## src/rtl/nq_pkg.sv

```systemverilog
// Shared definitions for the NanoQuarter decode stage: opcode classes, {op,funct} codes,
// the decoded-instruction record and the combinational decode function.
package nq_pkg;

  localparam logic [1:0] OP_R  = 2'b00;
  localparam logic [1:0] OP_I  = 2'b01;
  localparam logic [1:0] OP_BR = 2'b10;
  localparam logic [1:0] OP_J  = 2'b11;

  localparam logic [4:0] NAND = 5'b00_000;
  localparam logic [4:0] AND  = 5'b00_001;
  localparam logic [4:0] OR   = 5'b00_010;
  localparam logic [4:0] XOR  = 5'b00_011;
  localparam logic [4:0] ADD  = 5'b00_100;
  localparam logic [4:0] SUB  = 5'b00_101;
  localparam logic [4:0] SLT  = 5'b00_110;
  localparam logic [4:0] LUI  = 5'b01_000;
  localparam logic [4:0] ADDI = 5'b01_001;
  localparam logic [4:0] ANDI = 5'b01_010;
  localparam logic [4:0] ORI  = 5'b01_011;
  localparam logic [4:0] LW   = 5'b01_100;
  localparam logic [4:0] SW   = 5'b01_101;

  localparam int unsigned OP_MSB    = 15;
  localparam int unsigned R_RD_MSB  = 13;
  localparam int unsigned R_RS1_MSB = 10;
  localparam int unsigned R_RS2_MSB = 7;
  localparam int unsigned R_FN_MSB  = 4;
  localparam int unsigned R_SH_MSB  = 1;
  localparam int unsigned I_FN_MSB  = 13;
  localparam int unsigned I_RD_MSB  = 10;
  localparam int unsigned IMM_MSB   = 7;

  typedef struct packed {
    logic [1:0]  op;
    logic [2:0]  funct;
    logic [1:0]  shamt;
    logic [7:0]  idata;
    logic [2:0]  rd;
    logic [2:0]  rs1;
    logic [2:0]  rs2;
    logic [15:0] pc;
    logic        is_mem;
    logic        is_ctrl;
    logic        illegal;
  } dec_t;

  function automatic dec_t decode_inst(input logic [15:0] inst, input logic [15:0] pc);
    dec_t       d;
    logic [4:0] code;
    d    = '0;
    d.op = inst[OP_MSB -: 2];
    d.pc = pc;
    case (d.op)
      OP_R: begin
        d.rd    = inst[R_RD_MSB -: 3];
        d.rs1   = inst[R_RS1_MSB -: 3];
        d.rs2   = inst[R_RS2_MSB -: 3];
        d.funct = inst[R_FN_MSB -: 3];
        d.shamt = inst[R_SH_MSB -: 2];
      end
      OP_I: begin
        d.funct = inst[I_FN_MSB -: 3];
        d.rd    = inst[I_RD_MSB -: 3];
        d.rs1   = inst[I_RD_MSB -: 3];
        d.idata = inst[IMM_MSB -: 8];
      end
      default: begin
        d.funct = inst[I_FN_MSB -: 3];
        d.rs1   = inst[I_RD_MSB -: 3];
        d.idata = inst[IMM_MSB -: 8];
      end
    endcase
    code      = {d.op, d.funct};
    d.is_mem  = (code == LW) || (code == SW);
    d.is_ctrl = d.op[1];
    // Control classes accept every funct; only the top R and I codes are undefined.
    d.illegal = (code == 5'b00_111) || (code == 5'b01_110) || (code == 5'b01_111);
    return d;
  endfunction

endpackage

```

## src/rtl/nq_skid_fifo.sv

```systemverilog
// DEPTH-entry valid/ready queue of decoded instructions; head entry drives the outputs directly.
module nq_skid_fifo
  import nq_pkg::*;
#(
  parameter int unsigned DEPTH = 2
) (
  input  logic clk,
  input  logic rst_n,
  input  logic flush_i,
  input  logic push_valid_i,
  output logic push_ready_o,
  input  dec_t push_data_i,
  output logic pop_valid_o,
  input  logic pop_ready_i,
  output dec_t pop_data_o
);

  localparam int unsigned PW = (DEPTH > 1) ? $clog2(DEPTH) : 1;
  localparam int unsigned CW = $clog2(DEPTH + 1);

  dec_t          mem_q [DEPTH];
  logic [PW-1:0] wptr_q, rptr_q;
  logic [CW-1:0] count_q;
  logic          push, pop;

  assign push_ready_o = (count_q < CW'(DEPTH));
  assign pop_valid_o  = (count_q != '0);
  assign pop_data_o   = mem_q[rptr_q];
  assign push         = push_valid_i & push_ready_o & ~flush_i;
  assign pop          = pop_valid_o & pop_ready_i;

  always_ff @(posedge clk or negedge rst_n) begin
    if (!rst_n) begin
      wptr_q  <= '0;
      rptr_q  <= '0;
      count_q <= '0;
      for (int i = 0; i < int'(DEPTH); i++) begin
        mem_q[i] <= '0;
      end
    end else if (flush_i) begin
      wptr_q  <= '0;
      rptr_q  <= '0;
      count_q <= '0;
    end else begin
      if (push) begin
        mem_q[wptr_q] <= push_data_i;
        wptr_q        <= wptr_q + PW'(1);
      end
      if (pop) begin
        rptr_q <= rptr_q + PW'(1);
      end
      count_q <= count_q + CW'(push) - CW'(pop);
    end
  end

endmodule

```

## src/rtl/nq_inst_decode.sv

```systemverilog
// NanoQuarter decode stage: decodes on enqueue into a skid queue and counts illegal dequeues.
module nq_inst_decode
  import nq_pkg::*;
#(
  parameter int unsigned IW    = 16,
  parameter int unsigned DEPTH = 2,
  parameter int unsigned CNTW  = 8
) (
  input  logic            clk,
  input  logic            rst_n,
  input  logic            in_valid,
  output logic            in_ready,
  input  logic [IW-1:0]   in_inst,
  input  logic [15:0]     in_pc,
  input  logic            flush,
  output logic            out_valid,
  input  logic            out_ready,
  output logic [1:0]      out_op,
  output logic [2:0]      out_funct,
  output logic [1:0]      out_shamt,
  output logic [7:0]      out_idata,
  output logic [2:0]      out_rd,
  output logic [2:0]      out_rs1,
  output logic [2:0]      out_rs2,
  output logic [15:0]     out_pc,
  output logic            out_is_mem,
  output logic            out_is_ctrl,
  output logic            out_illegal,
  output logic [CNTW-1:0] illegal_cnt
);

  dec_t            dec_in, head;
  logic [CNTW-1:0] cnt_q, cnt_d;

  assign dec_in = decode_inst(in_inst[15:0], in_pc);

  nq_skid_fifo #(
    .DEPTH(DEPTH)
  ) u_fifo (
    .clk         (clk),
    .rst_n       (rst_n),
    .flush_i     (flush),
    .push_valid_i(in_valid),
    .push_ready_o(in_ready),
    .push_data_i (dec_in),
    .pop_valid_o (out_valid),
    .pop_ready_i (out_ready),
    .pop_data_o  (head)
  );

  assign out_op      = head.op;
  assign out_funct   = head.funct;
  assign out_shamt   = head.shamt;
  assign out_idata   = head.idata;
  assign out_rd      = head.rd;
  assign out_rs1     = head.rs1;
  assign out_rs2     = head.rs2;
  assign out_pc      = head.pc;
  assign out_is_mem  = head.is_mem;
  assign out_is_ctrl = head.is_ctrl;
  assign out_illegal = head.illegal;
  assign illegal_cnt = cnt_q;

  // A dequeue in a flush cycle still counts.
  always_comb begin
    cnt_d = cnt_q;
    if (out_valid && out_ready && head.illegal && (cnt_q != '1)) begin
      cnt_d = cnt_q + CNTW'(1);
    end
  end

  always_ff @(posedge clk or negedge rst_n) begin
    if (!rst_n) begin
      cnt_q <= '0;
    end else begin
      cnt_q <= cnt_d;
    end
  end

endmodule

```

## config.mk

```make
export PLATFORM = ihp-sg13g2
export DESIGN_NAME = nq_inst_decode
export DESIGN_NICKNAME = d
export VERILOG_FILES = /design/src/rtl/nq_pkg.sv /design/src/rtl/nq_skid_fifo.sv /design/src/rtl/nq_inst_decode.sv
export SDC_FILE = /design/constraint.sdc
export NUM_CORES = 1
export LEC_CHECK = 0
export ABC_AREA = 1
export BUFFER_PORTS_ARGS = -buffer_cell sg13g2_buf_2
export CAP_MARGIN = 15
export CORE_ASPECT_RATIO = 0.75
export CORE_MARGIN = 25
export CORE_UTILIZATION = 55
export DETAILED_ROUTE_END_ITERATION = 10
export PLACE_DENSITY = 0.87
export SETUP_SLACK_MARGIN = 0.4
export SLEW_MARGIN = 40
export SYNTH_ARGS = -nofsm -noshare
export SYNTH_HDL_FRONTEND = slang
export SYNTH_SLANG_ARGS = --single-unit
```

## constraint.sdc

```tcl
create_clock -name clk -period 2 [get_ports clk]
set_input_delay 0.3 -clock clk [delete_from_list [all_inputs] [get_ports clk]]
set_output_delay 0.3 -clock clk [all_outputs]
set_load 0.02 [all_outputs]
```

After elaboration in Yosys (flattened, before gate mapping)
Cells that the tools add are included.
{ "classes": {"addsub": 5, "mul": 0, "div": 0, "n_lt_le_gt_ge": 4, "eq_ne": 7, "shift": 0, "muxes": 16, "bitwise": 6, "n_reduce_logical": 12} }
{ "ops": {"columns": ["op", "count"], "rows": [
  ["2-to-1 mux 43 bit", 4],
  ["bitwise mux 86 bit", 1],
  ["demux 43 bit (select 1 bit)", 1],
  ["equality test 5 x 4 -> 1 bit, second input constant", 4],
  ["adder 8 x 1 -> 8 bit, second input constant", 1],
  ["2-to-1 mux 8 bit", 1],
  ["!= test 8 bit, second input constant", 1],
  ["2-to-1 mux 3 bit", 2],
  ["one-hot mux 3 bit (2 select lines)", 1],
  ["nonzero test 2 bit", 3],
  ["equality test 5 x 3 -> 1 bit, second input constant", 1],
  [">= comparator 2 bit, second input constant", 2],
  ["logical AND 1 bit", 4],
  ["2-to-1 mux 1 bit", 4],
  ["2-to-1 mux 2 bit", 2],
  ["NOT 1 -> 2 bit", 2],
  ["bitwise AND 1 bit", 3],
  ["logical OR 1 bit", 3],
  ["adder 1 bit, second input constant", 2],
  ["adder 2 x 1 -> 2 bit", 1],
  ["equality test 2 x 1 -> 1 bit, second input constant", 1],
  ["zero test 2 bit", 1],
  ["< comparator 2 x 1 -> 1 bit, second input constant", 1],
  ["< comparator 2 bit, second input constant", 1],
  ["3 further kinds", 3]
]} }
{ "totals": {"reg_bits": 98, "latch_bits": 0, "ram_bits": 0, "mem_bits_ro": 0, "inputBits": 37, "output_inout_bits": 53, "word_cells": 76, "n_memories": 0} }

Logic depth before layout (Yosys ltp)
Gate-level depths: netlist of run 1.
{ "logic_depth": {"depth_word": 6, "ltp_mapped": 8, "depth_no_buf": 7} }

By module
From an unflattened synthesis of run 1, not the netlist that was laid out.
{ "unflattened": {"cells_unflattened": 486, "area_unflattened_um2": 8340.8} }
{ "modules_own_cells": {"columns": ["module", "n_inst", "cells_each", "area_each_um2", "seq_area_each_um2"], "rows": [
  ["nq_skid_fifo", 1, 398, 7279.4, 4409.0],
  ["nq_inst_decode", 1, 88, 1061.4, 391.9]
]} }

Worst setup path after synthesis of run 1
OpenSTA, ideal clock, no wires.
{ "synth_timing": {"path_kind": "reg-to-output", "from": "register u_fifo.rptr_q", "to": "output out_op[1]", "t_arrival_ps": 837, "required_ps": 1700, "setup_slack_ps": 863, "stages_incl_launch_ff": 5, "path_buffers": 3, "path_cell_list": "dfrbpq_1 -> buf_4 -> buf_1 -> mux2_1 -> buf_1"} }
{ "synth_via": {"elab_chain_cells": 4} }
{ "synth_rtl": {"columns": ["element", "line", "text"], "rows": [
  ["start: declaration", "nq_skid_fifo.sv:22", "logic [PW-1:0] wptr_q, rptr_q;"],
  ["start signal: assignment", "nq_skid_fifo.sv:50", "rptr_q <= rptr_q + PW'(1);"],
  ["NOT 1 -> 2 bit (not written as such)", "nq_skid_fifo.sv:28", "assign pop_data_o = mem_q[rptr_q];"],
  ["2-to-1 mux 43 bit (not written as such) (3 in a row)", "nq_skid_fifo.sv:28", null],
  ["end: declaration", "nq_inst_decode.sv:18", "output logic [1:0] out_op,"]
]} }
Every way passes these cells. The select of a mux whose other input is x is not followed.

Final worst setup path of run 1
{ "layout_timing": {"from": "register u_fifo.rptr_q", "to": "output out_pc[3]"} }
{ "layout_via": {"elab_chain_cells": 4} }
{ "layout_rtl": {"columns": ["element", "line", "text"], "rows": [
  ["NOT 1 -> 2 bit (not written as such)", "nq_skid_fifo.sv:28", null],
  ["2-to-1 mux 43 bit (not written as such) (3 in a row)", "nq_skid_fifo.sv:28", null],
  ["end: declaration", "nq_inst_decode.sv:25", "output logic [15:0] out_pc,"]
]} }
Every way passes these cells. The select of a mux whose other input is x is not followed.

==> summary.txt, run 1 <==
Outcome
  • Status: complete, but fails checks
  • Failing checks: max-fanout violations

Timing
  • Worst-case clock skew: 3.27 ps
  • RSZ-0062 raised after global routing: false
  • Worst setup margin: 549 ps
  • Period utilization: 72.5%
  • Max Fclk: 0.689 GHz
  • Final-report hold violation count: 0
  • Final TNS setup: 0 ps
  • Crit path time final: 1450 ps
  • Slew Limit Fails: 0
  • Worst rel slew slack: 83.1%
  • Actual slew at the worst max-slew pin: 424 ps
  • Final setup violation count: 0
  • Max-fanout violation count: 1

Route
  • 1st-iter DRT viols: 172
  • Vias: 3574
  • 1st-pass router iterations: 4
  • DRT antenna net count: 0
  • # DRC: 0
  • Metal4 wire len: 232 um
  • WL Metal3: 7.09 mm
  • WL Metal2: 8.55 mm
  • Total wire length: 15.9 mm
  • Avg Vias per Cell: 5.81
  • DR WL/cell: 25.8 um

Place
  • I/O Buffers: 89
  • Final Wtd Congestion: 0.531
  • Hpwl dp: 12.5 mm
  • Placed inst area: 9160 um^2
  • Place WS: 497 ps
  • Placed insts: 598

Job
  • Max Cap Violations: 0

Synth
  • Synthesized net count: 515
  • Mapped cell area: 8530 um^2
  • Yosys cell types: 26
  • Synth Instances: 478
  • Sequential fraction of the synthesis area: 55.1%
  • Synth Warn #: 1
  • #FFs+latches synth: 96
  • Post-Syn Area per Cell: 17.9 um^2

Final layout
  • Layout Nets: 654
  • Final core occ: 65.5%
  • Fillers: 740
  • ANT cells: 0
  • Syn-to-layout area delta: 16.2%
  • Finished Cell Area: 9910 um^2
  • Share of layout cells above drive strength 1: 20.7%
  • Post-Layout Cell Count: 615

Floorplanning
  • Core ar.: 15100 um^2
  • Initial core utilization: 56.4%
  • Site Rows: 28
  • Die area: 30600 um^2
  • Die height: 158 um
  • Die Width: 194 um
  • Tap cells: 0
  • # IOs: 90

Global routing
  • Metal2 Use GR: 18.0%
  • Gr busiest metal: Metal2
  • GRT Overall Usage: 7.20%
  • Initial antenna violation count: 0
  • First-pass GRT wire length: 25.2 mm
  • Congestion Overflow GR: 0
  • Largest net degree at the start of global routing: 17
  • Vias in the first global route: 3875
  • Metal3 Use GR: 11.5%
  • Metal4 usage: 0%

Power and ir drop
  • P_sw: 0.00134 W
  • Share of power burned in combinational logic: 17.1%
  • Int Power: 0.00494 W
  • Pwr dens: 634 nW/um^2
  • Sequential power share: 55.1%
  • Leakage: 395 nW
  • Peak VDD IR: 7.72 mV
  • Net Sw Frac: 21.3%
  • Clock power share: 27.8%

Critical path
  • Worst R2R Setup Slack: 670 ps
  • Critical Path Fanout Max: 8
  • R2R cell count: 8
  • CP required: 1700 ps
  • Terminus of the critical flop-to-flop path: u_fifo.mem_q[57]$_DFFE_PN0P_
  • CP Class: reg2out
  • Critical Path Source Type: flip-flop
  • Reg2Reg Launch Point: u_fifo.count_q[1]$_DFF_PN0_
  • Crit path DAT: 1150 ps
  • CP Capture Type: output port

CTS
  • Clk root buf: buf_8
  • Post-CTS Hold Fix Bufs: 0
  • CTS Buf Count: 17
  • Num Clock Sinks: 96
  • Clk slew on worst S/H paths: 30 ps
  • Max Root-Sink Buffers: 2
  • CTS HTree Levels: 4
  • Clock Latency Late Sink: 290 ps
  • TritonCTS clock tree: built

Hold path
  • Hold Crit Depth: 3
  • Hold/Removal Path Class: in2reg
  • HP Start: in_pc[9]
  • Hold Path End: u_fifo.mem_q[55]$_DFFE_PN0P_
[metal layers]
| layer | up-vias | share of wire [%] |
|---|---|---|
| Metal3 | 40 | 45 |
| Metal4 | 0 | 1.5 |
| Metal2 | 1631 | 54 |
| Metal1 | 1903 | - |
| Metal5 | - | 0 |
[registers in the layout (all words and copies together), names as in the netlist]
register,count
u_fifo.mem_q,84
illegal_cnt,8
u_fifo.count_q,2
u_fifo.rptr_q,1
u_fifo.wptr_q,1
[worst max-delay path, stage by stage, from the launching register on]
cell and delay (ps):
dfrbpq_2 230, buf_2 140, buf_2 170, mux2_1 200
buf_2 110
[power by group through the flow]
stage          sequential, W  combinational [W]  clock, W
2_1_floorplan        0.00343           0.000726         0
3_3_place_gp         0.00345            0.00105         0
3_5_place_dp         0.00348            0.00108         0
4_1_cts              0.00346            0.00109   0.00177
5_1_grt              0.00350            0.00120   0.00184
6_report             0.00346            0.00108   0.00175
[layout make-up]
class	count	area, um^2	share of cell area [%]
repair buffers	150	1260	12.7
flip-flops and latches	96	4700	47.5
clock buffers	17	749	7.56
inverters	59	354	3.57
multi-input cells	293	2840	28.7
[placed cells by master (no fill, tap or decap)]
cell,Yosys,routed
xnor2_1,1,1
nand2_2,7,7
nor2_2,2,2
nor2_1,61,61
inv_2,1,1
o21ai_1,46,46
nand2b_1,3,3
inv_8,2,2
a22oi_1,3,3
nor3_2,1,1
a21o_1,1,1
dfrbpq_2,0,1
nand2_1,44,44
a21oi_1,58,58
inv_1,55,55
nand3_1,18,18
mux2_1,36,36
buf_16,4,16
dfrbpq_1,96,95
xor2_1,2,2
nand4_1,1,1
buf_1,7,55
inv_4,1,1
nor2b_1,9,9
buf_8,15,1
buf_2,2,95
[metrics by stage]
| step | total power (W) | hold slack (ps) |
|---|---|---|
| after floorplan | 0.00416 | 267 |
| after global placement | 0.00450 | 278 |
| after detailed placement | 0.00456 | 297 |
| after CTS | 0.00633 | 176 |
| after global routing | 0.00654 | 180 |
| final | 0.00628 | 191 |
[logic make-up after synthesis]
family          synth area share (%)
simple gates                    13.6
compound gates                  11.6
flops                           55.1
buf+inv                         11.6
mux                             7.65
xor+xnor                       0.510
[worst max-delay path by stage]
stage,endpoint,from
3_3_place_gp,u_fifo.mem_q[54]$_DFFE_PN0P_,flush
5_1_grt,out_rs2[2],u_fifo.rptr_q$_DFFE_PN0P_
2_1_floorplan,out_op[1],u_fifo.rptr_q$_DFFE_PN0P_
3_5_place_dp,u_fifo.mem_q[25]$_DFFE_PN0P_,flush
6_report,out_pc[3],u_fifo.rptr_q$_DFFE_PN0P_
4_1_cts,out_idata[7],u_fifo.rptr_q$_DFFE_PN0P_
[cells in the mapped netlist]
cell | count | area [um^2]
mux2_1 | 36 | 653
nor3_2 | 1 | 16.3
xor2_1 | 2 | 29.0
buf_16 | 4 | 181
nor2b_1 | 9 | 81.6
o21ai_1 | 46 | 417
nor2_2 | 2 | 21.8
a22oi_1 | 3 | 32.5
buf_4 | 2 | 29.0
buf_1 | 7 | 50.8
inv_8 | 2 | 36.3
nand2_1 | 44 | 319
nand3_1 | 18 | 163
inv_4 | 1 | 10.9
buf_8 | 15 | 354
dfrbpq_1 | 96 | 4700
a21oi_1 | 58 | 526
buf_2 | 2 | 18.1
nor2_1 | 61 | 443
nand2b_1 | 3 | 27.2
xnor2_1 | 1 | 14.5
a21o_1 | 1 | 12.7
nand4_1 | 1 | 10.9
inv_1 | 55 | 299
inv_2 | 1 | 7.26
nand2_2 | 7 | 76.2
[what timing repair did]
item                                    4_1_cts  5_1_grt
setup buffers                                 0        0
gates resized for setup                       2        3
endpoints found under the setup margin        9       18
(Power assumes the default switching activity.)
==> inputs of run 2 (changes only) <==
Settings changed: ABC_AREA 1 to 0.
Clock period 2 ns to 1.45 ns, I/O delays scaled along.
==> summary.txt, run 2 <==
Outcome
  • Failing checks: max-fanout violations
  • Status: complete, but fails checks

Final layout
  • Top reg by flops: u_fifo.mem_q
  • Post-Layout Cell Count: 538 (-13%)
  • Area occupied by multi-input gates: 3040 um^2 (+6.9%)
  • Max reg flops: 84 (unchanged)
  • Layout Nets: 562 (-14%)
  • Finished Cell Area: 10300 um^2 (+3.6%)
  • Fillers: 582 (-21%)
  • Most common cell after layout, fill and taps aside: mux2_1
  • Share of layout cells above drive strength 1: 28.4% (+7.8 points)
  • Final core occ: 72.8% (+7.3 points)
  • Commonest cells after routing, fill and taps aside: mux2_1, dfrbpq_1, buf_2
  • Syn-to-layout area delta: 28.9%
  • Register area: 4710 um^2 (+0.12%)
  • ANT cells: 0 (unchanged)

Synth
  • Mapped cell area: 7970 um^2 (-6.7%)
  • Synthesized net count: 404 (-22%)
  • Synth cell count leaders: dfrbpq_1, mux2_1, nand2_1
  • Post-Syn Area per Cell: 21.7 um^2 (+22%)
  • Yosys cell types: 29 (+12%)
  • Cell with the most instances after synthesis: dfrbpq_1
  • Synth Instances: 367 (-23%)
  • #FFs+latches synth: 96 (unchanged)
  • Synth Warn #: 1 (unchanged)
  • Share of the synthesized area in the top cell type: 59.0% (+3.9 points)
  • Sequential fraction of the synthesis area: 59.0% (+3.9 points)
  • Ranking of synthesized cells by area: dfrbpq_1, mux2_1, nand2_1
  • Most used DFF post-synth: dfrbpq_1
  • Synth area leader: dfrbpq_1

Power and ir drop
  • Pwr dens: 742 nW/um^2 (+17%)
  • Peak VDD IR: 7.35 mV (-4.7%)
  • Leakage: 333 nW (-16%)
  • Design Power: 0.00762 W (+21%)

Floorplanning
  • # IOs: 90 (unchanged)
  • Tap cells: 0 (unchanged)
  • Site Rows: 27 (-3.6%)
  • Core ar.: 14100 um^2 (-6.8%)
  • Die area: 29100 um^2 (-4.8%)
  • Initial core utilization: 56.5% (+0.093 points)
  • Die height: 154 um (-2.3%)
  • Die Width: 189 um (-2.5%)

CTS
  • CTS HTree Levels: 4 (unchanged)
  • TritonCTS clock tree: built
  • Clk root buf: buf_4
  • Max Root-Sink Buffers: 2 (unchanged)
  • Post-CTS Hold Fix Bufs: 0 (unchanged)
  • CTS Buf Count: 17 (unchanged)
  • Clk slew on worst S/H paths: 40 ps (about the same)
  • Num Clock Sinks: 96 (unchanged)
  • Clock Latency Late Sink: 340 ps (+50 ps)

Global routing
  • Largest net degree at the start of global routing: 17 (unchanged)
  • First-pass GRT wire length: 24.7 mm (-1.9%)
  • Vias in the first global route: 3492 (-9.9%)
  • Congestion Overflow GR: 0 (unchanged)
  • GRT Overall Usage: 7.46% (+0.26 points)
  • Initial antenna violation count: 0 (unchanged)

Route
  • DR WL/cell: 30.0 um (+16%)
  • Total wire length: 16.1 mm (+1.7%)
  • Vias: 3255 (-8.9%)
  • WL Metal2: 8.76 mm (+2.4%)
  • 1st-iter DRT viols: 165 (-4.1%)
  • Avg Vias per Cell: 6.05 (+4.1%)
  • Metal4 wire len: 312 um (+34%)
  • 1st-pass router iterations: 4 (unchanged)
  • Uppermost routed layer: Metal4
  • WL Metal3: 7.08 mm (-0.21%)
  • # DRC: 0 (unchanged)
  • DRT antenna net count: 0 (unchanged)

Timing
  • Slew Limit Fails: 0 (unchanged)
  • Crit path time final: 1260 ps
  • Final setup violation count: 0 (unchanged)
  • Max-fanout violation count: 1 (unchanged)
  • Final TNS setup: 0 ps (unchanged)
  • Period utilization: 86.9%
  • Worst-case clock skew: 4.51 ps (+1.24 ps)
  • Worst rel slew slack: 90.8% (+7.7 points)
  • Final-report hold violation count: 0 (unchanged)
  • RSZ-0062 raised after global routing: true
  • Max Fclk: 0.793 GHz
  • Actual slew at the worst max-slew pin: 230 ps (-194 ps)

Critical path
  • Critical Path Source Type: flip-flop
  • CP required: 1230 ps (-470 ps)
  • Largest stage delay, worst path: 240 ps (about the same)
  • CP most frequent cell: buf_8
  • CP Capture Type: output port
  • Critical path's slowest cell: dfrbpq_2
  • CP Class: reg2out
  • CP Cell Sequence: buf_8 > buf_16 > mux2_1 > buf_8
  • Crit path DAT: 1040 ps (-110 ps)
  • Critical Path Fanout Max: 8 (unchanged)

Hold path
  • Hold/Removal Path Class: in2reg

Place
  • Final Wtd Congestion: 0.520 (-2.2%)
  • I/O Buffers: 89 (unchanged)
  • Placed insts: 484 (-19%)
  • Hpwl dp: 12.0 mm (-3.8%)
  • Placed inst area: 8960 um^2 (-2.2%)

Job
  • Max Cap Violations: 0 (unchanged)
-- run 2: cell count changes after synthesis, sizes merged, moves of 8 or more --
cell | previous run | this run
nand2 | 51 | 59
nor2 | 63 | 8
nand3 | 18 | 2
buf | 30 | 22
inv | 59 | 5
mux2 | 36 | 95
a21oi | 58 | 7
-- run 2: kinds of logic after synthesis --
group / Yosys count / synth area share, %
buffers and inverters: 27 / 3.10
and+or+nand+nor: 94 / 9.75
muxes: 95 / 21.7
AOI/OAI and AO/OA: 53 / 6.10
xor gates and xnor gates: 2 / 0.364
DFF: 96 / 59.0
-- run 2: repair_timing --
item,CTS,global route
setup endpoints to repair,91,103
setup buffers,15,7
gates resized for setup,38,35
pin swaps,4,7
-- run 2: report_power, final --
group / total, W / switching [W] / internal, W
combinational: 0.00141 / 0.000618 / 0.000797
sequential: 0.00457 / 0.000236 / 0.00434
clock: 0.00163 / 0.000680 / 0.000948
-- run 2: path summary, 6_finish.rpt --
path	slack, ps	depth (start not counted)	start	end
max	190	4	u_fifo.rptr_q$_DFFE_PN0P_	out_funct[1]
min	60	2	flush	u_fifo.count_q[1]$_DFF_PN0_
max reg2reg	310	6	u_fifo.rptr_q$_DFFE_PN0P_	illegal_cnt[3]$_DFFE_PN0P_
min reg2reg	280	2	u_fifo.mem_q[28]$_DFFE_PN0P_	u_fifo.mem_q[28]$_DFFE_PN0P_
max in group asynchronous	840	3	rst_n	u_fifo.rptr_q$_DFFE_PN0P_
min in group asynchronous	80	1	rst_n	u_fifo.mem_q[2]$_DFFE_PN0P_
-- run 2: per-stage QoR --
stage | hold slack, ps | worst slack (ps)
finish | 57.3 | 189
global route | 40.8 | 119
CTS | 34.9 | 186
detailed placement | 276 | 203
global placement | 271 | 250
floorplan | 262 | 396
-- run 2: critical path, delay by kind of cell (launching register included) --
| family | cells | cell delay (ps) |
|---|---|---|
| buf+inv | 3 | 280 |
| flops | 1 | 240 |
| mux | 1 | 180 |
-- run 2: layout make-up --
type                            count  share of cell area, %
Sequential cell                    96                   45.9
Multi-Input combinational cell    244                   29.6
Timing Repair Buffer              161                   19.4
Clock buffer                       32                   4.88
Inverter                            5                  0.265
-- run 2: metal layers --
metal | vias to the layer above | track usage, %
Metal3 | 66 | 11.8
Metal4 | 0 | 0.107
Metal2 | 1502 | 18.8
Metal1 | 1687 | -
Metal5 | - | 0
==> inputs of run 3 (changes only) <==
Settings changed: CELL_PAD_IN_SITES_DETAIL_PLACEMENT set to 1, CELL_PAD_IN_SITES_GLOBAL_PLACEMENT set to 1, CORE_UTILIZATION 55 to 46, PLACE_DENSITY 0.87 to 0.88.
==> summary.txt, run 3 (synthesized netlist as in run 2, its figures left out) <==
Power and ir drop
  • P_sw: 0.00167 W (+8.7%)
  • Leakage: 421 nW (+26%)
  • Share of power burned in combinational logic: 16.2% (-2.4 points)
  • Clock power share: 30.3% (+8.9 points)
  • Pwr dens: 813 nW/um^2 (+9.6%)
  • Int Power: 0.00687 W (+13%)
  • Peak VDD IR: 9.08 mV (+23%)
  • Net Sw Frac: 19.5% (-0.61 points)
  • Sequential power share: 53.5% (-6.5 points)

Final layout
  • Final core occ: 63.4% (-9.4 points)
  • Fillers: 946 (+63%)
  • Max reg flops: 84 (unchanged)
  • Syn-to-layout area delta: 31.8%
  • Layout Nets: 563 (+0.18%)
  • Share of layout cells above drive strength 1: 28.9% (+0.50 points)
  • Commonest cells after routing, fill and taps aside: mux2_1, dfrbpq_1, buf_2
  • Top reg by flops: u_fifo.mem_q
  • Register area: 4710 um^2 (about the same)
  • ANT cells: 0 (unchanged)
  • Area occupied by multi-input gates: 3050 um^2 (+0.24%)

Timing
  • RSZ-0062 raised after global routing: true
  • Max-fanout violation count: 1 (unchanged)
  • Period utilization: 83.9% (-3.0 points)
  • Max Fclk: 0.822 GHz (+3.6%)
  • Worst rel slew slack: 90.2% (-0.65 points)
  • Slew Limit Fails: 0 (unchanged)
  • Final-report hold violation count: 0 (unchanged)
  • Final setup violation count: 0 (unchanged)
  • Worst-case clock skew: 6.82 ps (+2.32 ps)
  • Crit path time final: 1220 ps (-43.3 ps)
  • Final TNS setup: 0 ps (unchanged)
  • Actual slew at the worst max-slew pin: 246 ps (+16.4 ps)

Place
  • Hpwl dp: 13.0 mm (+8.4%)
  • Final Wtd Congestion: 0.540 (+3.9%)
  • I/O Buffers: 89 (unchanged)

Critical path
  • Worst R2R Setup Slack: 320 ps (about the same)
  • CP Class: reg2out
  • CP Capture Type: output port
  • Terminus of the critical flop-to-flop path: illegal_cnt[6]$_DFFE_PN0P_
  • Critical Path Fanout Max: 7 (-1)
  • Crit path DAT: 1000 ps (-40 ps)
  • Reg2Reg Launch Point: u_fifo.rptr_q$_DFFE_PN0P_
  • Critical Path Source Type: flip-flop
  • CP required: 1230 ps (about the same)
  • Worst Setup SP: u_fifo.rptr_q$_DFFE_PN0P_
  • R2R cell count: 5 (-1)
  • Worst setup path end: out_pc[6]

Global routing
  • Congestion Overflow GR: 0 (unchanged)
  • Vias in the first global route: 3639 (+4.2%)
  • GRT Overall Usage: 6.99% (-0.47 points)
  • Largest net degree at the start of global routing: 17 (unchanged)
  • Initial antenna violation count: 0 (unchanged)
  • First-pass GRT wire length: 26.2 mm (+6.1%)

Route
  • 1st-iter DRT viols: 193 (+17%)
  • Vias: 3275 (+0.61%)
  • # DRC: 0 (unchanged)
  • Total wire length: 17.4 mm (+8.0%)
  • DR WL/cell: 32.3 um (+7.8%)
  • 1st-pass router iterations: 4 (unchanged)
  • Avg Vias per Cell: 6.08 (+0.43%)
  • DRT antenna net count: 0 (unchanged)

CTS
  • Max Root-Sink Buffers: 2 (unchanged)
  • CTS Buf Count: 17 (unchanged)
  • Clk root buf: buf_8
  • Post-CTS Hold Fix Bufs: 0 (unchanged)
  • TritonCTS clock tree: built
  • Num Clock Sinks: 96 (unchanged)
  • Clock Latency Late Sink: 300 ps (-40 ps)
  • CTS HTree Levels: 4 (unchanged)
  • Clk slew on worst S/H paths: 30 ps (about the same)

Floorplanning
  • Site Rows: 29 (+7.4%)
  • Die area: 33100 um^2 (+14%)
  • Die height: 164 um (+6.3%)
  • # IOs: 90 (unchanged)
  • Initial core utilization: 48.1% (-8.4 points)
  • Die Width: 202 um (+6.9%)
  • Tap cells: 0 (unchanged)
  • Core ar.: 16600 um^2 (+17%)

Job
  • Max Cap Violations: 0 (unchanged)

Hold path
  • Hold/Removal Path Class: in2reg

Outcome
  • Failing checks: max-fanout violations
  • Status: complete, but fails checks
-- run 3: worst max-delay path, stage by stage (launching register included) --
cell	delay, ps
dfrbpq_2	230
buf_8	120
buf_1	80
mux2_1	170
buf_2	110
-- run 3: metal layers --
metal / vias to the layer above / wire length, um / global-route usage [%]
Metal5: - / 0 / 0
Metal4: 0 / 81 / 0
Metal3: 18 / 7510 / 10.9
Metal2: 1577 / 9850 / 17.9
Metal1: 1680 / - / -
-- run 3: through the flow --
stage / hold slack (ps) / cells / power, W / area [um^2] / worst slack, ps
global route: 91.5 / 539 / 0.00884 / 10500 / 191
global placement: 271 / 482 / 0.00570 / 8930 / 288
finish: 112 / 539 / 0.00854 / 10500 / 233
detailed placement: 276 / 483 / 0.00577 / 8930 / 191
floorplan: 262 / 367 / 0.00526 / 7970 / 396
CTS: 85.6 / 524 / 0.00846 / 10100 / 242
-- run 3: what timing repair did --
item / 4_1_cts / 5_1_grt
cloned: 0 / 0
pin swaps: 3 / 7
resized for setup: 36 / 38
setup buffers: 9 / 15
setup endpoints to repair: 108 / 123
-- run 3: cell type report --
class	count	area share, %
clock buffer	32	8.17
multi-input combinational	244	29.0
timing repair buffer	162	17.7
sequential	96	44.8
inverter	5	0.259
-- run 3: worst min-delay path by stage --
stage | startpoint | endpoint | slack, ps | cells after the start
final | flush | u_fifo.count_q[0]$_DFF_PN0_ | 110 | 2
after global routing | in_pc[12] | u_fifo.mem_q[15]$_DFFE_PN0P_ | 90 | 2
after CTS | flush | u_fifo.count_q[0]$_DFF_PN0_ | 90 | 2
after detailed placement | u_fifo.mem_q[82]$_DFFE_PN0P_ | u_fifo.mem_q[82]$_DFFE_PN0P_ | 280 | 2
after global placement | u_fifo.mem_q[62]$_DFFE_PN0P_ | u_fifo.mem_q[62]$_DFFE_PN0P_ | 270 | 2
after floorplan | u_fifo.mem_q[62]$_DFFE_PN0P_ | u_fifo.mem_q[62]$_DFFE_PN0P_ | 260 | 2
-- run 3: power groups by stage --
stage	Sequential, W	Clock, W	Combinational, W
after global routing	0.00461	0.00273	0.00150
after CTS	0.00456	0.00261	0.00129
final	0.00456	0.00259	0.00139
after detailed placement	0.00458	0	0.00118
after global placement	0.00456	0	0.00114
after floorplan	0.00452	0	0.000741
